<file path="src/rtl/div_unit_pkg.sv">
// Shared encodings for the iterative divider: RV32M funct3 op selects and FSM states.
// Latency: n/a (declarations only).
// Backpressure: n/a.
package div_unit_pkg;

   localparam logic [2:0] DIV_F3_DIV  = 3'b100;
   localparam logic [2:0] DIV_F3_DIVU = 3'b101;
   localparam logic [2:0] DIV_F3_REM  = 3'b110;
   localparam logic [2:0] DIV_F3_REMU = 3'b111;

   typedef enum logic [1:0] {
      DIV_IDLE = 2'd0,
      DIV_CALC = 2'd1,
      DIV_DONE = 2'd2
   } div_state_e;

   // DIV and REM interpret operands as two's complement
   function automatic logic div_is_signed(input logic [2:0] f3);
      return (f3 == DIV_F3_DIV) || (f3 == DIV_F3_REM);
   endfunction

   // REM and REMU return the remainder instead of the quotient
   function automatic logic div_is_rem(input logic [2:0] f3);
      return (f3 == DIV_F3_REM) || (f3 == DIV_F3_REMU);
   endfunction

endpackage

</file>
<file path="src/rtl/div_unit_sign_fix.sv">
// Applies sign correction to the magnitude quotient/remainder and selects the op's result.
// Latency: combinational.
// Backpressure: none.
module div_sign_fix
   import div_unit_pkg::*;
#(
   parameter int XLEN = 32
) (
   input  logic [XLEN-1:0] quo_i,
   input  logic [XLEN-1:0] rem_i,
   input  logic            q_neg_i,
   input  logic            r_neg_i,
   input  logic [2:0]      op_i,
   output logic [XLEN-1:0] res_o
);

   logic [XLEN-1:0] quo_fix;
   logic [XLEN-1:0] rem_fix;

   // two's complement negation modulo 2^XLEN, then pick quotient or remainder
   always_comb begin
      quo_fix = q_neg_i ? (~quo_i + {{(XLEN-1){1'b0}}, 1'b1}) : quo_i;
      rem_fix = r_neg_i ? (~rem_i + {{(XLEN-1){1'b0}}, 1'b1}) : rem_i;
      res_o   = div_is_rem(op_i) ? rem_fix : quo_fix;
   end

endmodule

</file>
<file path="src/rtl/div_unit.sv">
// Iterative radix-2 restoring divider for DIV/DIVU/REM/REMU in the Execute stage.
// Latency: 33 cycles request-to-valid (1 cycle for divide-by-zero and signed overflow).
// Backpressure: none; DIV_validE pulses once and the hazard unit holds the stall until then.
module div_unit
   import div_unit_pkg::*;
#(
   parameter int XLEN  = 32,
   parameter int CNT_W = 6
) (
   input  logic            clk,
   input  logic            rst_n,
   input  logic            RtypedivE,
   input  logic [2:0]      funct3E,
   input  logic [XLEN-1:0] SrcAE,
   input  logic [XLEN-1:0] SrcBE,
   input  logic            killE,
   output logic            DIV_validE,
   output logic [XLEN-1:0] DivResultE,
   output logic            div_busyE
);

   localparam logic [CNT_W-1:0] LAST_STEP = CNT_W'(XLEN - 1);
   localparam logic [XLEN-1:0]  MIN_NEG   = {1'b1, {(XLEN-1){1'b0}}};

   div_state_e      state_q;
   logic [2:0]      op_q;
   logic            q_neg_q;
   logic            r_neg_q;
   logic [XLEN-1:0] quo_q;
   logic [XLEN-1:0] rem_q;
   logic [XLEN-1:0] dvs_q;
   logic [CNT_W-1:0] cnt_q;
   logic [XLEN-1:0] res_q;
   logic            valid_q;
   logic            busy_q;

   logic            sgn;
   logic            a_neg;
   logic            b_neg;
   logic [XLEN-1:0] mag_a;
   logic [XLEN-1:0] mag_b;
   logic            div_zero;
   logic            ovf;
   logic [XLEN-1:0] special_res;

   logic [XLEN:0]   shifted;
   logic [XLEN:0]   diff;
   logic            ge;
   logic [XLEN-1:0] step_quo;
   logic [XLEN-1:0] step_rem;
   logic [XLEN-1:0] fixed_res;

   // operand decode for the accept edge: magnitudes, signs and the two short-circuit cases
   always_comb begin
      sgn         = div_is_signed(funct3E);
      a_neg       = sgn & SrcAE[XLEN-1];
      b_neg       = sgn & SrcBE[XLEN-1];
      mag_a       = a_neg ? (~SrcAE + {{(XLEN-1){1'b0}}, 1'b1}) : SrcAE;
      mag_b       = b_neg ? (~SrcBE + {{(XLEN-1){1'b0}}, 1'b1}) : SrcBE;
      div_zero    = (SrcBE == '0);
      ovf         = sgn & (SrcAE == MIN_NEG) & (SrcBE == '1);
      special_res = '0;
      if (div_zero) begin
         special_res = div_is_rem(funct3E) ? SrcAE : '1;
      end else if (ovf) begin
         special_res = div_is_rem(funct3E) ? '0 : MIN_NEG;
      end
   end

   // one restoring step: shift {r,q} left, subtract divisor when it fits (XLEN+1-bit compare)
   always_comb begin
      shifted  = {rem_q, quo_q[XLEN-1]};
      diff     = shifted - {1'b0, dvs_q};
      ge       = (shifted >= {1'b0, dvs_q});
      step_rem = ge ? diff[XLEN-1:0] : shifted[XLEN-1:0];
      step_quo = {quo_q[XLEN-2:0], ge};
   end

   div_sign_fix #(.XLEN(XLEN)) u_sign_fix (
      .quo_i   (step_quo),
      .rem_i   (step_rem),
      .q_neg_i (q_neg_q),
      .r_neg_i (r_neg_q),
      .op_i    (op_q),
      .res_o   (fixed_res)
   );

   // sequencing FSM with registered result, valid and busy
   always_ff @(posedge clk or negedge rst_n) begin
      if (!rst_n) begin
         state_q <= DIV_IDLE;
         op_q    <= '0;
         q_neg_q <= 1'b0;
         r_neg_q <= 1'b0;
         quo_q   <= '0;
         rem_q   <= '0;
         dvs_q   <= '0;
         cnt_q   <= '0;
         res_q   <= '0;
         valid_q <= 1'b0;
         busy_q  <= 1'b0;
      end else begin
         case (state_q)
            DIV_IDLE: begin
               valid_q <= 1'b0;
               busy_q  <= 1'b0;
               if (RtypedivE && !killE) begin
                  op_q <= funct3E;
                  if (div_zero || ovf) begin
                     res_q   <= special_res;
                     valid_q <= 1'b1;
                     state_q <= DIV_DONE;
                  end else begin
                     quo_q   <= mag_a;
                     dvs_q   <= mag_b;
                     rem_q   <= '0;
                     cnt_q   <= '0;
                     q_neg_q <= a_neg ^ b_neg;
                     r_neg_q <= a_neg;
                     busy_q  <= 1'b1;
                     state_q <= DIV_CALC;
                  end
               end
            end
            DIV_CALC: begin
               if (killE) begin
                  busy_q  <= 1'b0;
                  state_q <= DIV_IDLE;
               end else begin
                  quo_q <= step_quo;
                  rem_q <= step_rem;
                  cnt_q <= cnt_q + CNT_W'(1);
                  if (cnt_q == LAST_STEP) begin
                     res_q   <= fixed_res;
                     valid_q <= 1'b1;
                     busy_q  <= 1'b0;
                     state_q <= DIV_DONE;
                  end
               end
            end
            DIV_DONE: begin
               // leave unconditionally; no re-accept while the result is presented
               valid_q <= 1'b0;
               busy_q  <= 1'b0;
               state_q <= DIV_IDLE;
            end
            default: begin
               valid_q <= 1'b0;
               busy_q  <= 1'b0;
               state_q <= DIV_IDLE;
            end
         endcase
      end
   end

   // a kill during DONE suppresses the pulse that is already registered
   assign DIV_validE = valid_q & ~killE;
   assign DivResultE = res_q;
   assign div_busyE  = busy_q;

endmodule

</file>
<file path="config.mk">
export PLATFORM = ihp-sg13g2
export DESIGN_NAME = div_unit
export DESIGN_NICKNAME = d
export VERILOG_FILES = /design/src/rtl/div_unit_pkg.sv /design/src/rtl/div_unit_sign_fix.sv /design/src/rtl/div_unit.sv
export SDC_FILE = /design/constraint.sdc
export NUM_CORES = 1
export LEC_CHECK = 0
export ABC_CLOCK_PERIOD_IN_PS = 3000
export BUFFER_PORTS_ARGS = -buffer_cell sg13g2_buf_2
export CORE_ASPECT_RATIO = 0.8
export CORE_MARGIN = 17
export CORE_UTILIZATION = 31
export CTS_BUF_LIST = sg13g2_buf_4 sg13g2_buf_8 sg13g2_buf_16
export CTS_CLUSTER_DIAMETER = 200
export DETAILED_ROUTE_END_ITERATION = 8
export SYNTH_ARGS = -nofsm -noshare
export SYNTH_HDL_FRONTEND = slang
export SYNTH_HIERARCHICAL = 1
export SYNTH_SLANG_ARGS = --single-unit
</file>
<file path="constraint.sdc">
create_clock -name clk -period 3 [get_ports clk]
set_input_delay 0.3 -clock clk [delete_from_list [all_inputs] [get_ports clk]]
set_output_delay 0.3 -clock clk [all_outputs]
set_load 0.1 [all_outputs]
</file>
<file path="ihp-sg13g2_excerpts/config.mk">
# From ihp-sg13g2/config.mk (excerpt)
# A value set with ?= is a default, which the design's own settings replace.
export DONT_USE_CELLS += \
sg13g2_lgcp_1 \
sg13g2_sighold \
sg13g2_slgcp_1 \
sg13g2_dfrbp_2
export MIN_ROUTING_LAYER    ?= Metal2
export MAX_ROUTING_LAYER    ?= Metal5
</file>
<file path="ihp-sg13g2_excerpts/tech.lef">
# From ihp-sg13g2/lef/sg13g2_tech.lef (excerpt)
LAYER Metal2
  TYPE ROUTING ;
  DIRECTION VERTICAL ;
  PITCH 0.48 ;
  WIDTH 0.20 ;
END Metal2
LAYER Metal3
  TYPE ROUTING ;
  DIRECTION HORIZONTAL ;
  PITCH 0.42 ;
  WIDTH 0.20 ;
END Metal3
LAYER Metal4
  TYPE ROUTING ;
  DIRECTION VERTICAL ;
  PITCH 0.48 ;
  WIDTH 0.20 ;
END Metal4
LAYER Metal5
  TYPE ROUTING ;
  DIRECTION HORIZONTAL ;
  PITCH 0.42 ;
  WIDTH 0.20 ;
END Metal5
# From ihp-sg13g2/lef/sg13g2_stdcell.lef (excerpt)
SITE CoreSite
  CLASS CORE ;
  SIZE 0.48 BY 3.78 ;
END CoreSite
</file>
<file path="ihp-sg13g2_excerpts/setRC.tcl">
# From ihp-sg13g2/setRC.tcl (excerpt)
# Resistance in kohm and capacitance in pF, per um of wire. Final timing uses extracted values instead.
set_layer_rc -layer Metal2 -resistance 2.53519E-03 -capacitance 1.69121E-04
set_layer_rc -layer Metal3 -resistance 1.54329E-03 -capacitance 1.82832E-04
set_layer_rc -layer Metal4 -resistance 6.31424E-04 -capacitance 1.66454E-04
set_layer_rc -layer Metal5 -resistance 6.84051E-04 -capacitance 8.57431E-05
set_wire_rc -signal -resistance 2.07259E-03 -capacitance 1.73072E-04
set_wire_rc -clock -resistance 2.48603E-03 -capacitance 1.44812E-04
</file>
<file path="ihp-sg13g2_excerpts/cells.lib">
/* Excerpt of the cell library that the flow read, with its values unchanged. Cells: for some kinds
   of gate, the type with the most total area after synthesis of the first run. Some cells of the
   worst setup path after synthesis of the first run are included. Some of that path's arcs have
   their delay table, in full. Everything else is left out. */
/* ihp-sg13g2/lib/sg13g2_stdcell_typ_1p20V_25C.lib */
library (sg13g2_stdcell_typ_1p20V_25C) {
  delay_model : table_lookup;
  capacitive_load_unit (1,pf);
  leakage_power_unit : "1pW";
  time_unit : "1ns";
  voltage_unit : "1V";
  nom_temperature : 25;
  nom_voltage : 1.2;
  operating_conditions (sg13g2_stdcell_typ_1p20V_25C) {
    process : 1;
    temperature : 25;
    voltage : 1.2;
  }
  lu_table_template (TIMING_DELAY_7x7ds1) {
    variable_1 : input_net_transition;
    variable_2 : total_output_net_capacitance;
  }
  cell (sg13g2_a21oi_1) {
    area : 9.072;
    pin (Y) {
      direction : "output";
      function : "!((A1*A2)+B1)";
      max_capacitance : 0.3;
      timing () {
        related_pin : "A2";
        timing_sense : negative_unate;
        timing_type : combinational;
        cell_rise (TIMING_DELAY_7x7ds1) {
          index_1 ("0.0186, 0.0966, 0.174, 0.3294, 0.6408, 1.263, 2.5074");
          index_2 ("0.001, 0.0234, 0.039, 0.0648, 0.108, 0.18, 0.3");
          values ( \
            "0.0549455, 0.186451, 0.276798, 0.42621, 0.675843, 1.09195, 1.7847", \
            "0.0831245, 0.219637, 0.310125, 0.459486, 0.709508, 1.12567, 1.81979", \
            "0.100136, 0.247476, 0.338835, 0.488364, 0.738427, 1.15533, 1.84734", \
            "0.12236, 0.296557, 0.393826, 0.546295, 0.796906, 1.21322, 1.90683", \
            "0.149599, 0.375366, 0.487611, 0.654506, 0.914106, 1.33362, 2.02739", \
            "0.180584, 0.486707, 0.627909, 0.826543, 1.11728, 1.56075, 2.26428", \
            "0.221985, 0.635455, 0.826465, 1.08257, 1.43728, 1.94731, 2.70578" \
          );
        }
      }
    }
    pin (A1) {
      direction : "input";
      capacitance : 0.00301392;
      rise_capacitance : 0.00298592;
      fall_capacitance : 0.00304192;
    }
    pin (A2) {
      direction : "input";
      capacitance : 0.00304949;
      rise_capacitance : 0.00309582;
      fall_capacitance : 0.00300316;
    }
    pin (B1) {
      direction : "input";
      capacitance : 0.00287829;
      rise_capacitance : 0.0029488;
      fall_capacitance : 0.00280779;
    }
  }
  cell (sg13g2_buf_2) {
    area : 9.072;
    pin (X) {
      direction : "output";
      function : "A";
      max_capacitance : 0.6;
      timing () {
        related_pin : "A";
        timing_sense : positive_unate;
        timing_type : combinational;
        cell_fall (TIMING_DELAY_7x7ds1) {
          index_1 ("0.0186, 0.0966, 0.174, 0.3294, 0.6408, 1.263, 2.5074");
          index_2 ("0.001, 0.0468, 0.078, 0.1296, 0.216, 0.36, 0.6");
          values ( \
            "0.0610477, 0.122568, 0.157706, 0.215185, 0.311077, 0.470558, 0.736255", \
            "0.0973287, 0.160149, 0.195372, 0.252816, 0.348678, 0.508213, 0.773823", \
            "0.121182, 0.185907, 0.221283, 0.278717, 0.374545, 0.533945, 0.799671", \
            "0.154834, 0.224317, 0.259635, 0.317004, 0.4127, 0.572011, 0.837483", \
            "0.200369, 0.278554, 0.314848, 0.371552, 0.466412, 0.625818, 0.890958", \
            "0.25536, 0.348347, 0.386094, 0.442896, 0.537948, 0.696205, 0.961124", \
            "0.323575, 0.436744, 0.478766, 0.539276, 0.635419, 0.794093, 1.05872" \
          );
        }
      }
    }
    pin (A) {
      direction : "input";
      capacitance : 0.00261926;
      rise_capacitance : 0.002663;
      fall_capacitance : 0.00257552;
    }
  }
  cell (sg13g2_dfrbpq_1) {
    area : 48.9888;
    cell_leakage_power : 510.516;
    pin (Q) {
      direction : "output";
      function : "IQ";
      max_capacitance : 0.3;
    }
    pin (CLK) {
      direction : "input";
      capacitance : 0.00276968;
      rise_capacitance : 0.00296935;
      fall_capacitance : 0.00253673;
    }
    pin (D) {
      direction : "input";
      capacitance : 0.00141962;
      rise_capacitance : 0.00140953;
      fall_capacitance : 0.00142972;
    }
    pin (RESET_B) {
      direction : "input";
      capacitance : 0.00508666;
      rise_capacitance : 0.00509659;
      fall_capacitance : 0.00507838;
    }
    ff (IQ,IQN) {
      clear : "RESET_B'";
      clocked_on : "CLK";
      next_state : "D";
    }
  }
  cell (sg13g2_nor2_1) {
    area : 7.2576;
    cell_leakage_power : 82.9235;
    pin (Y) {
      direction : "output";
      function : "!(A+B)";
      max_capacitance : 0.3;
    }
    pin (A) {
      direction : "input";
      capacitance : 0.00304068;
      rise_capacitance : 0.00301218;
      fall_capacitance : 0.00306918;
    }
    pin (B) {
      direction : "input";
      capacitance : 0.00291906;
      rise_capacitance : 0.00299277;
      fall_capacitance : 0.00284534;
    }
  }
  cell (sg13g2_o21ai_1) {
    area : 9.072;
    cell_leakage_power : 126.64;
    pin (Y) {
      direction : "output";
      function : "!((A1+A2)*B1)";
      max_capacitance : 0.3;
    }
    pin (A1) {
      direction : "input";
      capacitance : 0.00337155;
      rise_capacitance : 0.00346418;
      fall_capacitance : 0.00327892;
    }
    pin (A2) {
      direction : "input";
      capacitance : 0.0033406;
      rise_capacitance : 0.00352754;
      fall_capacitance : 0.00315366;
    }
    pin (B1) {
      direction : "input";
      capacitance : 0.00320963;
      rise_capacitance : 0.00329962;
      fall_capacitance : 0.00311964;
    }
  }
  cell (sg13g2_xnor2_1) {
    area : 14.5152;
    cell_leakage_power : 194.767;
    pin (Y) {
      direction : "output";
      function : "!(A^B)";
      max_capacitance : 0.3;
    }
    pin (A) {
      direction : "input";
      capacitance : 0.00562179;
      rise_capacitance : 0.00565498;
      fall_capacitance : 0.0055886;
    }
    pin (B) {
      direction : "input";
      capacitance : 0.00508831;
      rise_capacitance : 0.00510961;
      fall_capacitance : 0.00506701;
    }
  }
}
</file>
-- Word level (Yosys, flattened, before mapping)
Cells that the tools add are included.
W data, S select, Z words.
- memories kept: 0
- bits in latches: 0
- bits in writable memories: 0
- output and inout port bits: 34
- logic and storage cells: 102
- ROM bits: 0
- register bits after elaboration: 143
- bits of input ports: 71
- multipliers: 0
- magnitude comparators: 1
- shifts and indexed selects: 0
- add/subtract/negate cells: 6
- reduce and logical (&&, ||, !) cells: 15
- equal/unequal tests: 15
- bitwise logic cells: 12
- multiplexer cells: 42
- div/mod/pow operators: 0
- operator list (cell ; count):
    $mux W32 ; 20
    $pmux W32 S2 ; 3
    $add A32 B1 Y32 const B ; 4
    $not A32 Y32 ; 4
    $eq A32 B32 Y1 const B ; 2
    $ge A33 B32 Y1 ; 1
    $logic_not A32 Y1 ; 1
    $sub A32 B32 Y32 ; 1
    $mux W6 ; 3
    $eq A3 B3 Y1 const B ; 5
    $pmux W6 S2 ; 1
    $ne A2 B2 Y1 const B ; 5
    $mux W1 ; 8
    $mux W2 ; 4
    $add A6 B1 Y6 const B ; 1
    $eq A6 B5 Y1 const B ; 1
    $reduce_and A2 Y1 ; 3
    $and A1 B1 Y1 ; 5
    $reduce_and A5 Y1 ; 1
    $logic_or A1 B1 Y1 ; 4
    $pmux W1 S2 ; 2
    $pmux W2 S2 ; 1
    $reduce_and A4 Y1 ; 1
    $ne A3 B3 Y1 const B ; 1
    8 further kinds ; 9

-- Depth between registers and ports, before layout
Gate-level depths: netlist of the first run.
- word-level depth: 9
- depth in mapped cells: 24
- depth with buffers taken out: 20

-- Cells and area by module
Netlist of the first run, hierarchy kept.
- modules (own cells, without submodules) (module ; area an instance (um^2) ; times used ; sequential area each (um^2) ; cells each):
    div_unit ; 18194.7 ; 1 ; 7005.4 ; 1291
    div_sign_fix ; 2991.9 ; 1 ; 0.0 ; 289

-- Worst setup path before layout of the first run
Ideal clock, no wire load.
- path type: reg2reg
- start point: register quo_q[31]
- end point: register res_q[29], in the netlist DivResultE[29]
- stages on the path, launching flop included: 23
- setup slack: -0.066 ns
- arrival time: 2.940 ns
- data required time: 2.875 ns
- period minus slack after synthesis: 3.066 ns
- path buffers: 3
- setup time: 0.125 ns
- path through: dfrbpq_1 nand2b_2 a221oi_1 or3_1 o21ai_1 buf_1 a21oi_1 a221oi_1 buf_2 a21oi_1 a221oi_1 nor2_1 buf_2 nor2_1 xnor2_1 nor4_2 nand4_1 or4_1 nand2_1 xnor2_1 mux2_1 a21oi_1 a21oi_1
- cells in the longest elaborated chain, start to end: 9
- elaborated cells between the ends (all ways): 13
- those cells by class: add/sub (3); order compare (1); mux (7); bitwise (2)
- RTL lines (element ; line ; RTL):
    start: declaration ; div_unit.sv:29 ; logic [XLEN-1:0] quo_q;
    start signal: assignment ; div_unit.sv:114 ; quo_q <= mag_a;
    start signal: assignment ; div_unit.sv:130 ; quo_q <= step_quo;
    $sub A32 B32 Y32 or $ge A33 B32 Y1 (tied branches) ; div_unit.sv:73, div_unit.sv:74 ;
    $mux W32 (*) ; div_unit.sv:75 ; step_rem = ge ? diff[XLEN-1:0] : shifted[XLEN-1:0];
    named net step_rem[15] ; div_unit.sv:50 ; logic [XLEN-1:0] step_rem;
    $not A32 Y32 (*) ; div_unit_sign_fix.sv:23 ; rem_fix = r_neg_i ? (~rem_i + {{(XLEN-1){1'b0}}, 1'b1}) : rem_i;
    $add A32 B1 Y32 (*) ; div_unit_sign_fix.sv:23 ;
    $mux W32 (*) ; div_unit_sign_fix.sv:23 ;
    $mux W32 (*) ; div_unit_sign_fix.sv:24 ; res_o = div_is_rem(op_i) ? rem_fix : quo_fix;
    named net fixed_res[29] ; div_unit.sv:51 ; logic [XLEN-1:0] fixed_res;
    $mux W32 (*) ; div_unit.sv:133 ; if (cnt_q == LAST_STEP) begin
    $mux W32 (*) ; div_unit.sv:126 ; if (killE) begin
    $pmux W32 S2 (*) ; div_unit.sv:103 ; case (state_q)
    end signal: assignment ; div_unit.sv:110 ; res_q <= special_res;
    end signal: assignment ; div_unit.sv:134 ; res_q <= fixed_res;
    end: declaration ; div_unit.sv:33 ; logic [XLEN-1:0] res_q;
The timed path passes the listed nets; every way through them passes the cells marked *. The select of a mux whose other input is x is not followed.
A chain may end at the register's enable or synchronous reset.

-- Worst setup path in the final report of the first run
- start point: register rem_q[22]
- end point: register res_q[29], in the netlist DivResultE[29]
- cells in the longest elaborated chain, start to end: 9
- elaborated cells between the ends (all ways): 13
- those cells by class: add/sub (3); order compare (1); mux (7); bitwise (2)
- RTL lines (element ; line ; RTL):
    start: declaration ; div_unit.sv:30 ; logic [XLEN-1:0] rem_q;
    start signal: assignment ; div_unit.sv:131 ; rem_q <= step_rem;
    $ge A33 B32 Y1 ; div_unit.sv:74 ; ge = (shifted >= {1'b0, dvs_q});
    $mux W32 ; div_unit.sv:75 ;
    named net step_rem[2] ; div_unit.sv:50 ;
    $not A32 Y32 ; div_unit_sign_fix.sv:23 ;
    $add A32 B1 Y32 ; div_unit_sign_fix.sv:23 ;
    $mux W32 ; div_unit_sign_fix.sv:23 ;
    $mux W32 ; div_unit_sign_fix.sv:24 ;
    named net fixed_res[29] ; div_unit.sv:51 ;
    $mux W32 ; div_unit.sv:133 ;
    $mux W32 ; div_unit.sv:126 ;
    $pmux W32 S2 ; div_unit.sv:103 ;
The timed path passes the listed nets, and every way through them passes these cells. The select of a mux whose other input is x is not followed.

-- Use of the excerpt's cells after synthesis of the first run
- cells by type (cell ; count ; total area (um^2)):
    dfrbpq_1 ; 143 ; 7005.4
    xnor2_1 ; 110 ; 1596.7
    o21ai_1 ; 173 ; 1569.5
    nor2_1 ; 206 ; 1495.1
    a21oi_1 ; 149 ; 1351.7
    buf_2 ; 15 ; 136.1
    other types (28) ; 784 ; 8032.2
    total ; 1580 ; 21186.6

-- Worst setup path after synthesis of the first run, arc by arc
Ideal clock, no wire load.
- path type: reg2reg
- launch clock arrival: 0.0000 ns
- arcs (cell ; pins ; transitions ; slew at the input (ns) ; fanout ; output load (pF) ; arc delay (ns)):
    dfrbpq_1 ; CLK -> Q ; rise -> rise ; 0.0000 ; 3 ; 0.0110 ; 0.1763
    nand2b_2 ; A_N -> Y ; rise -> rise ; 0.0554 ; 5 ; 0.0173 ; 0.1109
    a221oi_1 ; B2 -> Y ; rise -> fall ; 0.0534 ; 2 ; 0.0046 ; 0.0790
    or3_1 ; C -> X ; fall -> fall ; 0.0808 ; 2 ; 0.0084 ; 0.1602
    o21ai_1 ; A1 -> Y ; fall -> rise ; 0.0506 ; 1 ; 0.0023 ; 0.0877
    buf_1 ; A -> X ; rise -> rise ; 0.0654 ; 5 ; 0.0172 ; 0.1175
    a21oi_1 ; A1 -> Y ; rise -> fall ; 0.0799 ; 1 ; 0.0029 ; 0.0714
    a221oi_1 ; B1 -> Y ; fall -> rise ; 0.0485 ; 1 ; 0.0027 ; 0.1207
    buf_2 ; A -> X ; rise -> rise ; 0.1045 ; 6 ; 0.0208 ; 0.1268
    a21oi_1 ; A1 -> Y ; rise -> fall ; 0.0560 ; 3 ; 0.0110 ; 0.0986
    a221oi_1 ; A2 -> Y ; fall -> rise ; 0.0891 ; 3 ; 0.0099 ; 0.2261
    nor2_1 ; A -> Y ; rise -> fall ; 0.1926 ; 3 ; 0.0087 ; 0.1020
    buf_2 ; A -> X ; fall -> fall ; 0.0696 ; 10 ; 0.0304 ; 0.1248
    nor2_1 ; A -> Y ; fall -> rise ; 0.0592 ; 1 ; 0.0051 ; 0.0790
    xnor2_1 ; B -> Y ; rise -> fall ; 0.0674 ; 4 ; 0.0162 ; 0.1273
    nor4_2 ; C -> Y ; fall -> rise ; 0.1138 ; 9 ; 0.0275 ; 0.2804
    nand4_1 ; D -> Y ; rise -> fall ; 0.2914 ; 3 ; 0.0088 ; 0.2150
    or4_1 ; B -> X ; fall -> fall ; 0.1480 ; 5 ; 0.0132 ; 0.2686
    nand2_1 ; B -> Y ; fall -> rise ; 0.0750 ; 1 ; 0.0051 ; 0.0591
    xnor2_1 ; B -> Y ; rise -> rise ; 0.0450 ; 1 ; 0.0029 ; 0.0848
    mux2_1 ; A1 -> X ; rise -> rise ; 0.0668 ; 1 ; 0.0030 ; 0.1009
    a21oi_1 ; A1 -> Y ; rise -> fall ; 0.0337 ; 1 ; 0.0030 ; 0.0538
    a21oi_1 ; A2 -> Y ; fall -> rise ; 0.0516 ; 1 ; 0.0014 ; 0.0693
- arrival time: 2.9402 ns
- data required time: 2.8747 ns
- setup slack: -0.0656 ns

==> results of run 1 <==
-- per-stage QoR --
stage,utilization [%],setup WS [ns],hold WS [ns]
finish,40.20,-0.1692,0.2148
global route,40.20,-0.4493,0.1909
CTS,39.46,-0.09402,0.1874
detailed placement,35.20,-0.2091,0.2876
global placement,35.20,-0.1330,0.2800
floorplan,-,0.01234,0.2605
-- state kept, by name, indices dropped and copies added (netlist names) --
signal / cells
r_neg_q: 1
cnt_q: 6
valid_q: 1
q_neg_q: 1
state_q: 2
rem_q: 32
op_q: 2
DivResultE: 32
dvs_q: 32
div_busyE: 1
quo_q: 32
-- power by group --
part / switching, mW / total (mW) / internal, mW
clock network: 0.879 / 3.26 / 2.38
logic: 0.768 / 1.37 / 0.602
registers: 0.162 / 2.98 / 2.82
-- worst paths after layout --
| path | startpoint | to | slack (ns) | cells after the start |
|---|---|---|---|---|
| worst max register to register | rem_q[22] | DivResultE[29] | -0.17 | 22 |
| worst min register to register | cnt_q[1] | cnt_q[1] | 0.29 | 1 |
| min in group asynchronous | rst_n | DivResultE[9] | 0.31 | 1 |
| worst min-delay path | funct3E[1] | op_q[1] | 0.21 | 2 |
| worst max-delay path | rem_q[22] | DivResultE[29] | -0.17 | 22 |
| max in group asynchronous | rst_n | cnt_q[3] | 1.89 | 4 |
-- layer usage --
metal	vias to the layer above	wire (um)	GRT usage, %
Metal4	2	2859	0.2290
Metal1	6329	-	-
Metal5	-	1	0
Metal3	449	24070	12.90
Metal2	5766	28080	19.89
-- final cells by class --
cell class	count	share of cell area [%]
clock buffer	49	8.231
clock inverter	14	0.2822
inverter	49	1.015
multi-input combinational	1267	48.30
sequential	142	25.79
timing repair buffer	498	16.38
-- what timing repair did --
action	in CTS	in global routing
resized for setup	48	71
pin swaps	56	72
setup endpoints to repair	27	32
setup buffers	44	28
-- placed cells by master (no fill, tap or decap), types with 30 or more instances in the layout --
master / count
buf_16: 49
o21ai_1: 173
inv_1: 59
nor3_1: 62
nand4_1: 30
nand2b_1: 46
buf_8: 31
xnor2_1: 110
buf_2: 131
nor2_1: 189
a21oi_2: 67
a21o_1: 39
dfrbpq_1: 138
nand2_1: 145
xor2_1: 72
buf_1: 327
and2_1: 44
a21oi_1: 102
-- worst reg2reg max path, stage delays in order, from the launching register on --
cell and delay [ns]:
dfrbpq_1 0.20, nor2b_1 0.11, or4_1 0.26, nor2_1 0.07, nand4_1 0.20, nor3_1 0.18, a21oi_2 0.10, a221oi_1 0.21
nor2_2 0.09, buf_8 0.10, buf_4 0.08, nor2_1 0.10, xor2_1 0.13, nor4_2 0.17, nand3b_1 0.16, buf_8 0.12
or4_1 0.26, buf_8 0.11, nand2_2 0.04, xnor2_1 0.06, mux2_1 0.13, a21oi_2 0.09, a21oi_2 0.07
==> flow_summary.yaml, run 1 <==
timing:
  fin_ws_ns: -0.1692
  period_share_pct: 105.6
  grt_setup_unrepaired: "yes"
  max_freq_ghz: 0.3155
  drv_fanout: 1
  fin_worst_skew_ns: 0.006262
  hold_viol: 0
  finalMaxSlewViolations: 0
  period_needed_ns: 3.169
  setup-violations-final: 22
  tns_ns: -1.969
  slew_headroom_pct: 79.72
  tightest_slew_ns: 0.5086
routing:
  drt_iter0_markers: 843
  wl_um: 55000
  vias: 12550
  first_pass_iters: 4
  viasPerCell: 6.214
  wl_per_cell_um: 27.24
  drtAntennaViolNets: 0
  drc: 0
finish:
  finalInstanceArea_mm2: 0.02700
  final-instance-count-excl-fill: 2019
  drive_gt1_share_pct: 16.79
  regArea_mm2: 0.006964
  diodes: 0
  num-fill-cells: 4233
  multi_input_area_mm2: 0.01304
  layout.nets: 2078
  area_growth_pct: 27.86
global_route:
  grt_pass1_vias: 12220
  grt_pass1_wl_um: 83700
  grt-ovfl-total: 0
  antenna_found_initial: 0
  grt.total_usage_pct: 8.073
  grt_max_degree: 17
placement:
  dp.cells: 1898
  placed_area_mm2: 0.02365
  dpl.hpwl_um: 43350
  portBuffers: 104
  place_congestion: 0.4900
worst_setup_path:
  cp.arrival_ns: 3.34
  cp_slowest_cell: "or4_1"
  crit_path_start_kind: "flop"
  cpPeakStageDelay_ns: 0.26
  path_max_fanout: 7
  worst_ep_required_time_ns: 3.17
  crit_chain: "nor2b_1 -> or4_1 -> nor2_1 -> nand4_1 -> nor3_1 -> a21oi_2 -> a221oi_1 -> nor2_2 -> buf_8 -> buf_4 -> nor2_1 -> xor2_1 -> nor4_2 -> nand3b_1 -> buf_8 -> or4_1 -> buf_8 -> nand2_2 -> xnor2_1 -> mux2_1 -> a21oi_2 -> a21oi_2"
  crit_type: "flop to flop"
  cp.buffers_inverters: 4
  cp-end-kind: "flop"
  cpLargestDelayFamily: "simple AND/OR/NAND/NOR gates"
floorplanning:
  io_pins: 105
  dieHeight_um: 267.5
  start_util_pct: 31.44
  dieArea_mm2: 0.08714
  core_mm2: 0.06718
  tapCellCount: 0
  die_w_um: 325.8
  fp-row-count: 61
synthesis:
  syn_avg_cell_area_um2: 13.38
  synth.net_count: 1649
  yosys_warnings: 4
  syn_inst: 1578
  synth_area_mm2: 0.02112
run:
  cap_violations: 0
outcome:
  outcome: "finished with violations"
  violations: "fanout limit, setup timing"
power_and_ir_drop:
  finalPower_mw: 7.611
  ir_drop_uv: 6338
  power.density_mw_per_mm2: 281.8
  power_leakage_nw: 2681
min_path:
  hold_class: "input port to flop"
clock_tree:
  path_clk_slew_ns: 0.02
  root_buffer: "buf_16"
  cts_sinks: 142
  clock_latency_ns: 0.29
  cts_buffers: 49
  cts_tree: "done"
  hold_buffers: 0
  clk_path_buf_depth: 3
  cts_htree_levels: 5
No activity file was read; power rests on OpenSTA's default activity.
==> run 2, diff against run 1 <==
ABC_AREA = 1   (was default)
==> flow_summary.yaml, run 2 <==
floorplanning:
  dieArea_mm2: 0.08578
  io_pins: 105
  core_mm2: 0.06543
  dieHeight_um: 265.4
  start_util_pct: 31.71
  fp-row-count: 60
  tapCellCount: 0
  die_w_um: 323.2
worst_setup_path:
  cpPeakStageDelay_ns: 0.21
  reg2regPathDepth: 55
  reg2reg_from: "rem_q[0]"
  cp_common_cell: "nand2_2"
  r2r_slack_ns: -1.04
  crit_end: "DivResultE[18]"
  crit_path_start_kind: "flop"
  worst_ep_required_time_ns: 3.16
  r2r-end: "DivResultE[18]"
  crit_type: "flop to flop"
  path_max_fanout: 7
  cp_slowest_cell: "dfrbpq_2"
  cp-end-kind: "flop"
  startpoint: "rem_q[0]"
  cp.arrival_ns: 4.20
clock_tree:
  clk_path_buf_depth: 3
  root_buffer: "buf_16"
  cts_htree_levels: 5
  cts_sinks: 142
  cts_buffers: 49
  clock_latency_ns: 0.29
  cts_tree: "done"
  hold_buffers: 0
  path_clk_slew_ns: 0.02
global_route:
  top_usage_layer: "Metal2"
  metal3_usage_pct: 13.47
  antenna_found_initial: 0
  grt-ovfl-total: 0
  metal2_usage_pct: 22.47
  grt_util_metal4_pct: 0.6831
  grt_pass1_vias: 14030
  grt.total_usage_pct: 8.946
  grt_max_degree: 17
  grt_pass1_wl_um: 91580
placement:
  place_ws_ns: -1.060
  dpl.hpwl_um: 41260
  portBuffers: 104
  place_congestion: 0.4917
timing:
  slew_headroom_pct: 81.98
  max_freq_ghz: 0.2474
  whs_ns: 0.2222
  finalMaxSlewViolations: 0
  tns_ns: -79.10
  fin_ws_ns: -1.042
  fin_worst_skew_ns: 0.009074
  hold_viol: 0
  setup-violations-final: 140
  period_share_pct: 134.7
  drv_fanout: 1
  tightest_slew_ns: 0.4518
  period_needed_ns: 4.042
  grt_setup_unrepaired: "yes"
synthesis:
  synth_area_mm2: 0.02075
  yosys_warnings: 4
  syn_inst: 1628
  synth.net_count: 1699
  syn_avg_cell_area_um2: 12.74
finish:
  area_growth_pct: 46.68
  diodes: 0
  drive_gt1_share_pct: 21.02
  layout_commonest_cell: "buf_1"
  layout.nets: 2499
  layout_common_cells: "buf_1, nand2_1, o21ai_1"
outcome:
  violations: "fanout limit, setup timing"
  outcome: "finished with violations"
min_path:
  whs_path_depth: 2
  hold_class: "input port to flop"
routing:
  drc: 0
  drt_iter0_markers: 754
  viasPerCell: 5.674
  wl_per_cell_um: 23.91
  first_pass_iters: 5
  drtAntennaViolNets: 0
  wl_um: 58350
  vias: 13840
power_and_ir_drop:
  finalPower_mw: 13.58
  power_leakage_nw: 2420
  power.density_mw_per_mm2: 446.2
  ir_drop_uv: 15710
run:
  cap_violations: 0
==> run 2: cell types whose count changed in the layout (fill, tap and decap cells not counted), moves of 33 or more <==
| cell | delta |
|---|---|
| nand2_1 | +98 |
| and2_1 | -34 |
| a21oi_2 | -35 |
| inv_1 | +120 |
| nor2_1 | -81 |
| xor2_1 | -46 |
| buf_1 | +296 |
| xnor2_1 | -40 |
| a21o_1 | -35 |
| nor3_1 | -51 |
| a22oi_1 | +36 |
| nand2_2 | +150 |
| nand3_1 | +58 |
| buf_16 | +33 |
==> run 2: metal layers <==
layer | vias up | wire, um
Metal1 | 7033 | -
Metal4 | 6 | 3581
Metal5 | - | 217
Metal3 | 576 | 23860
Metal2 | 6229 | 30690
==> run 2: power by group <==
part	internal (mW)	switching [mW]	total [mW]
Combinational	2.68	3.79	6.47
Clock	2.38	0.872	3.25
Sequential	3.49	0.367	3.86
==> run 2: worst min-delay path by stage <==
stage,startpoint,endpoint,slack (ns)
3_3_place_gp,cnt_q[4],cnt_q[4],0.27
6_report,funct3E[1],op_q[1],0.22
5_1_grt,funct3E[1],op_q[1],0.19
2_1_floorplan,cnt_q[4],cnt_q[4],0.26
3_5_place_dp,DivResultE[17],DivResultE[17],0.28
4_1_cts,funct3E[1],op_q[1],0.18
==> run 2: metrics by stage <==
step / cell area, um2 / util (%) / cells
after floorplan: 20900 / - / 1628
after global placement: 24190 / 36.98 / 2106
after detailed placement: 24190 / 36.98 / 2106
after global routing: 30430 / 46.51 / 2440
final: 30430 / 46.51 / 2440
after CTS: 29800 / 45.55 / 2473
==> run 2: area by class of cell <==
type | instances | area, um2
Fill cell | 3924 | 35000
Multi-Input combinational cell | 1231 | 12050
Timing Repair Buffer | 828 | 8129
Sequential cell | 142 | 6960
Clock buffer | 49 | 2223
Inverter | 176 | 996.1
Clock inverter | 14 | 76.20
==> run 2: worst max-delay path, delay by kind of cell, from the launching register on <==
kind	cells	cell delay, ns
AO/OA/AOI/OAI	7	0.59
flip-flops	1	0.21
AND/OR/NAND/NOR	40	2.50
buffers and inverters	8	0.65
==> run 2: timing repair <==
action,4_1_cts,5_1_grt
pin swaps,64,69
setup endpoints to repair,135,140
setup buffers,322,51
gates resized for setup,149,132
==> run 3, diff against run 2 <==
ABC_AREA = default   (was 1)
REMOVE_ABC_BUFFERS = 1   (was default)
==> flow_summary.yaml, run 3 (synthesized netlist as in run 1, its figures left out) <==
outcome:
  outcome: "finished with violations"
  violations: "fanout limit, setup timing"
worst_setup_path:
  r2r_slack_ns: -0.14
  startpoint: "quo_q[31]"
  cp_common_cell: "a21oi_2"
  worst_ep_required_time_ns: 3.17
  crit_type: "flop to flop"
  path_max_fanout: 8
  reg2reg_from: "quo_q[31]"
  cpPeakStageDelay_ns: 0.29
  cp_slowest_cell: "or4_1"
  crit_path_start_kind: "flop"
  crit_end: "DivResultE[30]"
  r2r-end: "DivResultE[30]"
  cp-end-kind: "flop"
  crit_chain: "nand2b_2 -> a221oi_1 -> or3_1 -> o21ai_1 -> a21oi_2 -> a221oi_1 -> buf_2 -> a21oi_2 -> a221oi_1 -> nor2_2 -> buf_8 -> buf_1 -> nor3_2 -> xnor2_1 -> nor4_2 -> nand4_1 -> or4_1 -> nand4_1 -> nand3_1 -> a21oi_2 -> a21oi_2 -> a21oi_1"
  reg2regPathDepth: 22
  cp.arrival_ns: 3.30
finish:
  multi_input_area_mm2: 0.01303
  layout_commonest_cell: "buf_1"
  final-instance-count-excl-fill: 1974
  regArea_mm2: 0.006958
  num-fill-cells: 4223
  area_growth_pct: 25.16
  layout.nets: 2033
  layout_common_cells: "buf_1, nor2_1, o21ai_1"
  drive_gt1_share_pct: 15.86
  diodes: 0
  finalInstanceArea_mm2: 0.02643
min_path:
  hold_class: "input port to flop"
  whs_path_depth: 2
  hold_start: "funct3E[1]"
floorplanning:
  core_mm2: 0.06718
  io_pins: 105
  dieArea_mm2: 0.08714
  tapCellCount: 0
  fp-row-count: 61
  dieHeight_um: 267.5
  start_util_pct: 31.44
  die_w_um: 325.8
routing:
  wl_um: 53540
  vias: 12300
  first_pass_iters: 5
  wl_per_cell_um: 27.12
  drt_iter0_markers: 784
  viasPerCell: 6.230
  drtAntennaViolNets: 0
  drc: 0
clock_tree:
  clock_latency_ns: 0.29
  cts_htree_levels: 5
  path_clk_slew_ns: 0.02
  root_buffer: "buf_16"
  cts_sinks: 142
  cts_buffers: 49
  cts_tree: "done"
  hold_buffers: 0
  clk_path_buf_depth: 3
timing:
  finalMaxSlewViolations: 0
  hold_viol: 0
  grt_setup_unrepaired: "yes"
  fin_ws_ns: -0.1363
  max_freq_ghz: 0.3189
  tightest_slew_ns: 0.4834
  period_needed_ns: 3.136
  period_share_pct: 104.5
  tns_ns: -1.581
  slew_headroom_pct: 80.72
  fin_worst_skew_ns: 0.007703
  drv_fanout: 1
  setup-violations-final: 23
power_and_ir_drop:
  finalPower_mw: 7.550
  power.density_mw_per_mm2: 285.6
  ir_drop_uv: 5671
  power_leakage_nw: 2718
placement:
  dpl.hpwl_um: 42810
  placed_area_mm2: 0.02339
  place_congestion: 0.5080
  portBuffers: 104
  dp.cells: 1884
global_route:
  antenna_found_initial: 0
  grt_pass1_vias: 12100
  grt_pass1_wl_um: 82030
  grt_max_degree: 17
  grt.total_usage_pct: 7.911
  grt-ovfl-total: 0
run:
  cap_violations: 0
## run 3: cell count changes in the layout (fill, tap and decap cells not counted), moves of 49 or more
cell,previous run,this run
buf_1,623,296
nand2_2,152,5
inv_1,179,62
nand2_1,243,142
nor2_1,108,196
nand3_1,72,14
nor3_1,11,60
## run 3: repair_timing
| action | 4_1_cts | 5_1_grt |
|---|---|---|
| setup buffers | 20 | 13 |
| resized for setup | 43 | 58 |
| setup endpoints to repair | 25 | 31 |
| pin swaps | 52 | 44 |
| gates cloned | 0 | 0 |
## run 3: cell type report
class	count	share of cell area, %
inverters	49	1.016
clock inverters	14	0.2883
multi-input cells	1267	49.29
clock buffers	49	8.408
repair buffers	453	14.68
flip-flops and latches	142	26.32
## run 3: metal layers
| layer | wire [um] | GRT usage [%] | vias to the layer above | share of wire (%) |
|---|---|---|---|---|
| Metal2 | 27270 | 19.07 | 5670 | 51 |
| Metal5 | 38 | 0 | - | 0.071 |
| Metal4 | 1999 | 0.2339 | 4 | 3.7 |
| Metal3 | 24230 | 12.97 | 393 | 45 |
| Metal1 | - | - | 6231 | - |
## run 3: power by group
part	internal [mW]	switching (mW)
clock	2.38	0.888
sequential	2.82	0.159
combinational	0.562	0.741
total	5.76	1.79
## run 3: worst min path at each step
stage | slack (ns) | end
4_1_cts | 0.20 | op_q[1]
2_1_floorplan | 0.27 | cnt_q[5]
6_report | 0.23 | op_q[1]
3_3_place_gp | 0.28 | cnt_q[5]
3_5_place_dp | 0.28 | cnt_q[5]
5_1_grt | 0.21 | op_q[1]
## run 3: critical path, delay by kind of cell, from the launching register on
| family | cells | cell delay [ns] |
|---|---|---|
| compound gates | 9 | 1.09 |
| xor+xnor | 1 | 0.12 |
| flops | 1 | 0.17 |
| buf+inv | 3 | 0.33 |
| simple gates | 9 | 1.32 |
## run 3: metrics by stage
step | utilization, % | hold slack, ns | setup WS (ns)
detailed placement | 34.81 | 0.2841 | -0.3018
global placement | 34.81 | 0.2805 | -0.1578
CTS | 38.79 | 0.2024 | -0.07281
global route | 39.35 | 0.2107 | -0.3667
finish | 39.35 | 0.2291 | -0.1363
floorplan | - | 0.2678 | -1.133
